## src/rtl/mux4_arb_pkg.sv

```systemverilog
// Shared types and sizes for the four-way round-robin mux arbiter.
package mux4_arb_pkg;

  localparam int unsigned N_REQ = 4;
  localparam int unsigned SEL_W = 2;

  typedef enum logic {
    IDLE,
    GRANT
  } arb_state_t;

endpackage

```

## src/rtl/rr_picker.sv

```systemverilog
// Combinational round-robin pick: first unmasked request after last_ptr, wrapping,
// so last_ptr itself is the lowest-priority candidate.
module rr_picker
  import mux4_arb_pkg::*;
(
  input  logic [N_REQ-1:0] req,
  input  logic [N_REQ-1:0] mask,
  input  logic [SEL_W-1:0] last_ptr,
  output logic             found,
  output logic [SEL_W-1:0] winner
);

  logic [N_REQ-1:0] eligible;

  assign eligible = req & ~mask;

  always_comb begin
    found  = 1'b0;
    winner = last_ptr;
    for (int k = 1; k <= int'(N_REQ); k++) begin
      if (!found && eligible[last_ptr + SEL_W'(k)]) begin
        found  = 1'b1;
        winner = last_ptr + SEL_W'(k);
      end
    end
  end

endmodule

```

## src/rtl/mux4_rr_arbiter.sv

```systemverilog
// Round-robin arbiter owning the select of a shared mux4 path, with bounded
// grant hold and back-to-back handover between requesters.
module mux4_rr_arbiter
  import mux4_arb_pkg::*;
#(
  parameter int unsigned MAX_HOLD = 8,
  parameter int unsigned CNT_W    = $clog2(MAX_HOLD + 1)
) (
  input  logic             clk,
  input  logic             rst,
  input  logic [N_REQ-1:0] req,
  input  logic             done,
  output logic [N_REQ-1:0] gnt,
  output logic [SEL_W-1:0] sel,
  output logic             busy,
  output logic [CNT_W-1:0] hold_cnt
);

  arb_state_t       state, state_nxt;
  logic [N_REQ-1:0] gnt_nxt;
  logic [SEL_W-1:0] sel_nxt;
  logic             busy_nxt;
  logic [CNT_W-1:0] cnt_nxt;
  logic [SEL_W-1:0] last_ptr, last_nxt;

  logic             owner_gone;
  logic             expire;
  logic             release_now;
  logic [N_REQ-1:0] pick_mask;
  logic [SEL_W-1:0] pick_ptr;
  logic             found;
  logic [SEL_W-1:0] winner;

  // Owner is excluded from the next pick only when it dropped or finished;
  // pure expiry leaves it eligible so a lone requester is re-granted.
  assign owner_gone  = !req[sel] || done;
  assign expire      = (hold_cnt == CNT_W'(MAX_HOLD - 1));
  assign release_now = owner_gone || expire;
  assign pick_mask   = (state == GRANT && owner_gone) ? (N_REQ'(1) << sel) : '0;
  assign pick_ptr    = (state == GRANT) ? sel : last_ptr;

  rr_picker u_picker (
    .req      (req),
    .mask     (pick_mask),
    .last_ptr (pick_ptr),
    .found    (found),
    .winner   (winner)
  );

  always_ff @(posedge clk or posedge rst) begin
    if (rst) begin
      state    <= IDLE;
      gnt      <= '0;
      sel      <= '0;
      busy     <= 1'b0;
      hold_cnt <= '0;
      last_ptr <= SEL_W'(N_REQ - 1);
    end else begin
      state    <= state_nxt;
      gnt      <= gnt_nxt;
      sel      <= sel_nxt;
      busy     <= busy_nxt;
      hold_cnt <= cnt_nxt;
      last_ptr <= last_nxt;
    end
  end

  always_comb begin
    state_nxt = state;
    gnt_nxt   = gnt;
    sel_nxt   = sel;
    busy_nxt  = busy;
    cnt_nxt   = hold_cnt;
    last_nxt  = last_ptr;

    case (state)
      IDLE: begin
        if (found) begin
          state_nxt = GRANT;
          gnt_nxt   = N_REQ'(1) << winner;
          sel_nxt   = winner;
          busy_nxt  = 1'b1;
          cnt_nxt   = '0;
        end
      end
      GRANT: begin
        if (!release_now) begin
          cnt_nxt = hold_cnt + CNT_W'(1);
        end else begin
          last_nxt = sel;
          cnt_nxt  = '0;
          if (found) begin
            gnt_nxt = N_REQ'(1) << winner;
            sel_nxt = winner;
          end else begin
            state_nxt = IDLE;
            gnt_nxt   = '0;
            busy_nxt  = 1'b0;
          end
        end
      end
      default: begin
        state_nxt = IDLE;
        gnt_nxt   = '0;
        busy_nxt  = 1'b0;
        cnt_nxt   = '0;
      end
    endcase
  end

endmodule

```

## config.mk

```make
export PLATFORM = ihp-sg13g2
export DESIGN_NAME = mux4_rr_arbiter
export DESIGN_NICKNAME = d
export VERILOG_FILES = /design/src/rtl/mux4_arb_pkg.sv /design/src/rtl/rr_picker.sv /design/src/rtl/mux4_rr_arbiter.sv
export SDC_FILE = /design/constraint.sdc
export NUM_CORES = 1
export LEC_CHECK = 0
export ABC_AREA = 1
export BUFFER_PORTS_ARGS = -buffer_cell sg13g2_buf_1
export CORE_AREA = 24 24 87 90
export CTS_CLUSTER_SIZE = 7
export DETAILED_ROUTE_END_ITERATION = 12
export DIE_AREA = 0 0 111 114
export HOLD_SLACK_MARGIN = 0.08
export PLACE_DENSITY = 0.66
export SLEW_MARGIN = 10
export SYNTH_ARGS = -nofsm -noshare
export SYNTH_HDL_FRONTEND = slang
export SYNTH_SLANG_ARGS = --single-unit
```

## constraint.sdc

```tcl
create_clock -name clk -period 2.1 [get_ports clk]
set_input_delay 0.21 -clock clk [delete_from_list [all_inputs] [get_ports clk]]
set_output_delay 0.21 -clock clk [all_outputs]
set_load 0.01 [all_outputs]
```

==> results of run 1 <==
[synth_stat cells (all sizes together)]
| library cell | n | area (sq um) |
|---|---|---|
| a22oi | 1 | 10.85 |
| nand2b | 2 | 18.14 |
| nor3 | 4 | 36.29 |
| nand2 | 48 | 377.4 |
| o21ai | 5 | 45.36 |
| nor2 | 24 | 185.1 |
| nor2b | 5 | 48.99 |
| buf | 1 | 23.59 |
| a21o | 1 | 12.70 |
| xor2 | 1 | 14.52 |
| a21oi | 5 | 45.36 |
| xnor2 | 2 | 29.03 |
| dfrbpq | 14 | 685.8 |
| nand4 | 1 | 10.89 |
| nand3 | 11 | 99.79 |
| inv | 18 | 103.4 |
[flip-flops by register name, summed over array words and instances, names as in the netlist]
| name | cells |
|---|---|
| busy | 1 |
| gnt | 4 |
| hold_cnt | 4 |
| last_ptr | 2 |
| sel | 2 |
| state | 1 |
[routing by layer]
| layer | vias up | part of all wire, % | GRT usage [%] |
|---|---|---|---|
| Metal5 | - | 0.30 | 0 |
| Metal4 | 2 | 2.0 | 0 |
| Metal3 | 17 | 37 | 5.115 |
| Metal2 | 368 | 61 | 9.873 |
| Metal1 | 505 | - | - |
[placed cells by master (no fill, tap or decap), drive strengths merged]
cell type,n
inv,18
nor3,4
nand4,1
a22oi,1
xnor2,2
nor2,24
nand2b,2
dfrbpq,14
nor2b,5
xor2,1
a21oi,5
a21o,1
nand2,48
buf,25
o21ai,5
nand3,11
[area by class of cell]
cell class	instances	area [sq um]
flip-flops and latches	14	685.8
inverters	18	103.4
clock buffers	3	27.22
multi-input cells	110	934.4
repair buffers	22	159.7
fillers	242	1892
[worst max-delay path by stage]
stage | startpoint | to | slack [ns] | cells after the start
3_5_place_dp | sel[0]$_DFFE_PP0P_ | gnt[3]$_DFFE_PP0P_ | 0.29 | 21
2_1_floorplan | sel[0]$_DFFE_PP0P_ | gnt[0]$_DFFE_PP0P_ | 0.59 | 17
4_1_cts | sel[0]$_DFFE_PP0P_ | gnt[3]$_DFFE_PP0P_ | 0.27 | 21
5_1_grt | sel[0]$_DFFE_PP0P_ | gnt[3]$_DFFE_PP0P_ | 0.006 | 21
3_3_place_gp | sel[0]$_DFFE_PP0P_ | gnt[2]$_DFFE_PP0P_ | 0.40 | 21
6_report | sel[0]$_DFFE_PP0P_ | gnt[3]$_DFFE_PP0P_ | 0.28 | 21
[stage by stage]
stage / cells / util [%] / setup slack (ns) / hold slack [ns] / instance area (sq um)
2_1_floorplan: 143 / - / 0.5933 / 0.2688 / 1747
3_3_place_gp: 164 / 49.52 / 0.3956 / 0.2718 / 1883
3_5_place_dp: 164 / 49.52 / 0.2892 / 0.2772 / 1883
4_1_cts: 167 / 50.24 / 0.2650 / 0.2998 / 1911
5_1_grt: 167 / 50.24 / 0.006330 / 0.3187 / 1911
6_report: 167 / 50.24 / 0.2833 / 0.2954 / 1911
[logic make-up after synthesis]
logic type                share of synthesized area, %
buffers and inverters                            7.269
AOI/OAI and AO/OA                                6.540
DFF                                              39.25
xor gates and xnor gates                         2.492
and+or+nand+nor                                  44.45
[worst reg2reg max path, delay by kind of cell, from the launching register on]
kind | cells | stage delay [ns]
buf+inv | 4 | 0.30
flops | 1 | 0.27
simple gates | 17 | 1.16
==> impl_metrics.json, run 1 <==
{
  "status": "complete, no violations",
  "yosysUniqueCellTypes": 20,
  "timing.final.crit_share_pct": 86.51,
  "worstHoldEndpoint": "hold_cnt[3]$_DFFE_PP0P_",
  "hp-start": "hold_cnt[3]$_DFFE_PP0P_",
  "num-nets-final": 176,
  "vias": 892,
  "r2r_slack_ns": 0.28,
  "core_area_sq_um": 3803,
  "synth_seq_cells": 14,
  "dp_hpwl_um": 2563,
  "reg2regPathDepth": 21,
  "drt-pass1-iter-count": 5,
  "die-height_um": 114,
  "synth_area_sq_um": 1747,
  "cts_setup_buffers": 0,
  "timing.rr.end": "gnt[3]$_DFFE_PP0P_",
  "start_util_pct": 45.94,
  "ioPinCount": 18,
  "well_tap_count": 0,
  "worstMarginPinSlew_ns": 0.2253,
  "yosysWarnings": 1,
  "cts_tree": "built",
  "wl_per_cell_um": 18.13,
  "syn_avg_cell_area_sq_um": 12.22,
  "tns_ns": 0,
  "fmax_mhz": 550.5,
  "startpoint_type": "register",
  "antenna_found_initial": 0,
  "setup_viol": 0,
  "cts.sinks": 14,
  "worstSetupEndpointType": "register",
  "drt_wl_total_um": 3027,
  "ctsHoldBuffers": 0,
  "ctsResizeCount": 0,
  "cts_root_buf": "buf_2",
  "diodes": 0,
  "die_w_um": 111,
  "drive_gt1_share_pct": 10.78,
  "syn_nets": 150,
  "vias_per_cell": 5.341,
  "remaining_drc_errors": 0,
  "yosysSeqAreaShare_pct": 39.25,
  "grt_setup_unrepaired": "false",
  "worstPathArrival_ns": 1.88,
  "grt_usage_pct": 3.583,
  "wirelength_metal2_um": 1833,
  "cpPeakStageDelay_ns": 0.27,
  "slew-limit-headroom_pct": 91.02,
  "cpLargestDelayFamily": "simple AND/OR/NAND/NOR gates",
  "path_cells": "buf_1 -> inv_2 -> nand2_1 -> nor2b_1 -> nor2_2 -> nand2_2 -> nand2_2 -> nand3_1 -> nand2_1 -> nand2_1 -> nand2_1 -> nor2_2 -> nor2_2 -> inv_1 -> nor2_1 -> inv_1 -> nand2_1 -> nand2_1 -> nor2_1 -> nand2_1 -> nand2_1",
  "clockBufferDepth": 2,
  "hold_path_depth": 2,
  "cts_buffers": 3,
  "row_count": 16,
  "crit_path_frequent_cell": "nand2_1",
  "drv_fanout": 0,
  "clk_latency_ns": 0.17,
  "critPathKind": "register to register",
  "r2r_start": "sel[0]$_DFFE_PP0P_",
  "die-area_sq_um": 12650,
  "hold_path.class": "register to register",
  "grt_pass1_wl_um": 5090,
  "ant_nets": 0,
  "critPathRequiredTime_ns": 2.17,
  "final_max_slew_viol_count": 0,
  "cp_slowest_cell": "dfrbpq_1",
  "hold_viol": 0,
  "finClkSkew_ns": 0.007852,
  "metal3_length_um": 1122,
  "io_buffers": 17,
  "clkTransAtPathRegs_ns": 0.08,
  "maxCapViolations": 0,
  "syn_to_final_growth_pct": 9.346,
  "drt_iter0_markers": 65,
  "overflow": 0,
  "grt_max_degree": 9,
  "place.gp.congestion": 0.4766,
  "crit_buf_inv": 4,
  "grt_pass1_vias": 905,
  "worst-path-max-fanout": 6,
  "wl_metal4_um": 62,
  "layout_min_cycle_time_ns": 1.817,
  "syn_inst": 143,
  "htreeDepth": 1
}
Power of run 1 is left out: the tool's default activity adds up to more than one toggle a clock period on the data nets, which glitch-free logic cannot reach.
==> run 2, diff against run 1 <==
==> constraint.sdc (replaced) <==
create_clock -name clk -period 2.1 [get_ports clk]
set_input_delay 0.315 -clock clk [delete_from_list [all_inputs] [get_ports clk]]
set_output_delay 0.315 -clock clk [all_outputs]
set_load 0.01 [all_outputs]
==> run 2 against run 1 <==
- hold slack improved by 0.00078 ns
- setup slack improved by 0.023 ns
- final cell count unchanged
- register-to-register slack improved by 0.02 ns
- critical path depth unchanged
- die area unchanged
- wire length increased by 2.8%
- sequential share of layout area unchanged
- utilization unchanged
- highest routed layer is now Metal4
==> impl_metrics.json, run 2 (synthesis results as in run 1) <==
{
  "cpPeakStageDelay_ns": 0.27,
  "start_util_pct": 45.94,
  "biggestRegsByFlops": "gnt (4), hold_cnt (4)",
  "dp_hpwl_um": 2635,
  "drt_iter0_markers": 38,
  "wl_per_cell_um": 18.63,
  "grt_pass1_wl_um": 5155,
  "ctsResizeCount": 0,
  "slew-limit-headroom_pct": 91.34,
  "layout_common_cells": "nand2_1 (40), buf_1 (22), nor2_1 (21), inv_1 (15), dfrbpq_1 (14)",
  "die_w_um": 111,
  "antenna_found_initial": 0,
  "cp_slowest_cell": "dfrbpq_1",
  "clockBufferDepth": 2,
  "grt_setup_unrepaired": "false",
  "final_max_slew_viol_count": 0,
  "diodes": 0,
  "ioPinCount": 18,
  "grt_max_degree": 9,
  "vias_per_cell": 5.263,
  "cpLargestDelayFamily": "simple AND/OR/NAND/NOR gates",
  "setup_viol": 0,
  "cts.sinks": 14,
  "crit_buf_inv": 4,
  "fmax_mhz": 557.5,
  "syn_to_final_growth_pct": 9.346,
  "worst-path-max-fanout": 6,
  "fill_cells": 252,
  "status": "complete, no violations",
  "worstPathArrival_ns": 1.86,
  "reg2regPathDepth": 21,
  "place.gp.congestion": 0.4770,
  "hold_path_depth": 2,
  "drt-pass1-iter-count": 4,
  "die-height_um": 114,
  "cts_buffers": 3,
  "ant_nets": 0,
  "cts_setup_buffers": 0,
  "overflow": 0,
  "drt_wl_total_um": 3111,
  "cts_root_buf": "buf_2",
  "worstMarginPinSlew_ns": 0.2171,
  "mostFrequentLayoutCell": "nand2_1",
  "clk_latency_ns": 0.17,
  "worstSetupEndpointType": "register",
  "hold_path.class": "register to register",
  "num-nets-final": 176,
  "grt_pass1_vias": 902,
  "cp.depth": 21,
  "startpoint_type": "register",
  "clkTransAtPathRegs_ns": 0.07,
  "io_buffers": 17,
  "tns_ns": 0,
  "finClkSkew_ns": 0.001462,
  "drive_gt1_share_pct": 10.78,
  "critPathRequiredTime_ns": 2.16,
  "timing.final.crit_share_pct": 85.42,
  "well_tap_count": 0,
  "drv_fanout": 0,
  "grt_usage_pct": 3.591,
  "vias": 879,
  "path_cells": "buf_1 -> inv_2 -> nand2_1 -> nor2b_1 -> nor2_2 -> nand2_2 -> nand2_2 -> nand3_1 -> nand2_2 -> nand2_2 -> nand2_2 -> nor2_1 -> nor2_2 -> inv_1 -> nor2_1 -> inv_1 -> nand2_1 -> nand2_1 -> nor2_1 -> nand2_1 -> nand2_1",
  "htreeDepth": 1,
  "core_area_sq_um": 3803,
  "die-area_sq_um": 12650,
  "maxCapViolations": 0,
  "critPathKind": "register to register",
  "ctsHoldBuffers": 0,
  "cts_tree": "built",
  "remaining_drc_errors": 0,
  "hold_viol": 0,
  "row_count": 16,
  "layout_min_cycle_time_ns": 1.794
}
## run 2: metal layers
metal	vias to the layer above	wire [um]	part of all wire, %	global-route usage, %
Metal1	504	-	-	-
Metal2	365	1934	62	10.22
Metal3	10	1155	37	4.888
Metal4	0	21	0.68	0
Metal5	-	0	0	0
## run 2: per-stage QoR
step           cell area (sq um)  utilization (%)  cells  hold slack [ns]  worst slack [ns]
4_1_cts                     1911            50.24    167           0.3004            0.3034
2_1_floorplan               1747                -    143           0.2688            0.5850
5_1_grt                     1911            50.24    167           0.3182           0.03169
6_report                    1911            50.24    167           0.2961            0.3062
3_5_place_dp                1883            49.52    164           0.2758            0.3318
3_3_place_gp                1883            49.52    164           0.2670            0.3853
## run 2: worst min-delay path, delay by kind of cell (launching register included)
family | cells | cell delay (ns)
buf+inv | 1 | 0.05
compound gates | 1 | 0.03
flops | 1 | 0.19
## run 2: layout make-up
cell class	count	area, sq um	area share, %
multi-input combinational	110	934.4	48.91
timing repair buffer	22	159.7	8.357
clock buffer	3	27.22	1.425
inverter	18	103.4	5.413
sequential	14	685.8	35.90
## run 2: path summary, 6_finish.rpt
check / startpoint / endpoint / slack (ns)
worst min-delay path: hold_cnt[3]$_DFFE_PP0P_ / hold_cnt[3]$_DFFE_PP0P_ / 0.30
worst min register to register: hold_cnt[3]$_DFFE_PP0P_ / hold_cnt[3]$_DFFE_PP0P_ / 0.30
worst max-delay path: sel[0]$_DFFE_PP0P_ / gnt[3]$_DFFE_PP0P_ / 0.31
min in group asynchronous: rst / hold_cnt[1]$_DFFE_PP0P_ / 0.48
max in group asynchronous: rst / sel[0]$_DFFE_PP0P_ / 1.34
worst max register to register: sel[0]$_DFFE_PP0P_ / gnt[3]$_DFFE_PP0P_ / 0.31
Power of run 2 is left out for the same reason.
==> run 3, diff against run 2 <==
Settings changed: CTS_BUF_LIST from default to sg13g2_buf_16.
==> run 3 against run 2 <==
- clock skew is essentially flat
- setup slack improved by 0.014 ns
- non-clock buffer count did not move
- final cell count stayed put
- die area stayed put
- largest cell class unchanged
- register-to-register slack about the same
- global-route usage is 0.20 points higher
- utilization is 2.9 points higher
- sequential share of layout area fell by 1.9 points
- fmax increased by 0.77%
- via count rose by 0.57%
==> impl_metrics.json, run 3 (synthesis results as in run 1) <==
{
  "fmax_mhz": 561.8,
  "drt_iter0_markers": 39,
  "dp_hpwl_um": 2635,
  "num-nets-final": 176,
  "path_cells": "buf_1 -> inv_2 -> nand2_1 -> nor2b_1 -> nor2_2 -> nand2_2 -> nand2_2 -> nand3_1 -> nand2_2 -> nand2_2 -> nand2_2 -> nor2_1 -> nor2_2 -> inv_1 -> nor2_1 -> inv_1 -> nand2_1 -> nand2_1 -> nor2_1 -> nand2_1 -> nand2_1",
  "cts_tree": "built",
  "row_count": 16,
  "hold_viol": 0,
  "die-height_um": 114,
  "tns_ns": 0,
  "cpPeakStageDelay_ns": 0.25,
  "grt_setup_unrepaired": "false",
  "worstPathArrival_ns": 1.79,
  "maxCapViolations": 0,
  "startpoint_type": "register",
  "grt_usage_pct": 3.788,
  "well_tap_count": 0,
  "worst-path-max-fanout": 6,
  "status": "complete, no violations",
  "syn_to_final_growth_pct": 15.58,
  "placed_cells": 164,
  "vias_per_cell": 5.293,
  "overflow": 0,
  "hold_path.class": "register to register",
  "place.gp.congestion": 0.4770,
  "start_util_pct": 45.94,
  "antenna_found_initial": 0,
  "io_buffers": 17,
  "ioPinCount": 18,
  "remaining_drc_errors": 0,
  "crit_buf_inv": 4,
  "cts.sinks": 14,
  "die-area_sq_um": 12650,
  "clk_latency_ns": 0.12,
  "grt_max_degree": 9,
  "cts_buffers": 3,
  "diodes": 0,
  "vias": 884,
  "layout_common_cells": "nand2_1 (40), buf_1 (22), nor2_1 (21), inv_1 (15), dfrbpq_1 (14)",
  "worstMarginPinSlew_ns": 0.2159,
  "worstSetupEndpointType": "register",
  "critPathRequiredTime_ns": 2.11,
  "cts_setup_buffers": 0,
  "cts_root_buf": "buf_16",
  "grt_pass1_wl_um": 5277,
  "setup_viol": 0,
  "cp.depth": 21,
  "drive_gt1_share_pct": 10.78,
  "finClkSkew_ns": 0.001150,
  "slew-limit-headroom_pct": 91.39,
  "core_area_sq_um": 3803,
  "ant_nets": 0,
  "final_max_slew_viol_count": 0,
  "reg2regPathDepth": 21,
  "hold_path_depth": 2,
  "ctsHoldBuffers": 0,
  "critPathKind": "register to register",
  "clockBufferDepth": 2,
  "multiInputGateArea_sq_um": 934.4,
  "cpLargestDelayFamily": "simple AND/OR/NAND/NOR gates",
  "biggestRegsByFlops": "gnt (4), hold_cnt (4)",
  "fill_cells": 243,
  "cp_slowest_cell": "dfrbpq_1",
  "mostFrequentLayoutCell": "nand2_1",
  "drt_wl_total_um": 3190,
  "grt_pass1_vias": 908,
  "drt-pass1-iter-count": 4,
  "wl_per_cell_um": 19.10,
  "seq_area_sq_um": 685.8,
  "drv_fanout": 0,
  "die_w_um": 111,
  "timing.final.crit_share_pct": 84.77,
  "ctsResizeCount": 0,
  "layout_min_cycle_time_ns": 1.780,
  "htreeDepth": 1,
  "clkTransAtPathRegs_ns": 0.02,
  "fin_cells": 167
}
[run 3: changes by cell type in the layout (fill, tap and decap cells not counted)]
cell / previous run / this run
buf_16: 0 / 3
buf_2: 3 / 0
[run 3: through the flow]
step | hold WS, ns | cell area [sq um] | utilization [%] | setup WS (ns)
detailed placement | 0.2758 | 1883 | 49.52 | 0.3318
floorplan | 0.2688 | 1747 | - | 0.5850
global placement | 0.2670 | 1883 | 49.52 | 0.3853
CTS | 0.2862 | 2019 | 53.10 | 0.3191
global route | 0.3012 | 2019 | 53.10 | 0.05310
finish | 0.2834 | 2019 | 53.10 | 0.3199
[run 3: routing by layer]
layer   share of wire (%)  routed length, um  up-vias  global-route usage (%)
Metal3                 36               1143        8                   4.859
Metal2                 63               2005      372                   11.18
Metal4                1.3                 42        0                       0
Metal1                  -                  -      504                       -
Metal5                  0                  0        -                       0
[run 3: tightest hold or removal path, cell delays in order, from the launching register on]
cell and delay [ns]:
dfrbpq_1 0.17, inv_1 0.05, a21oi_1 0.03
[run 3: final cells by class]
class | instances | area share, %
clock buffer | 3 | 6.739
inverter | 18 | 5.121
sequential | 14 | 33.96
timing repair buffer | 22 | 7.907
multi-input combinational | 110 | 46.27
[run 3: final timing paths]
kind                                               from                 endpoint  slack (ns)
worst max-delay path                 sel[0]$_DFFE_PP0P_       gnt[3]$_DFFE_PP0P_        0.32
worst min-delay path            hold_cnt[3]$_DFFE_PP0P_  hold_cnt[3]$_DFFE_PP0P_        0.28
worst max register to register       sel[0]$_DFFE_PP0P_       gnt[3]$_DFFE_PP0P_        0.32
worst min register to register  hold_cnt[3]$_DFFE_PP0P_  hold_cnt[3]$_DFFE_PP0P_        0.28
max in group asynchronous                           rst       sel[0]$_DFFE_PP0P_        1.29
min in group asynchronous                           rst  hold_cnt[1]$_DFFE_PP0P_        0.53
Power of run 3 is left out for the same reason.
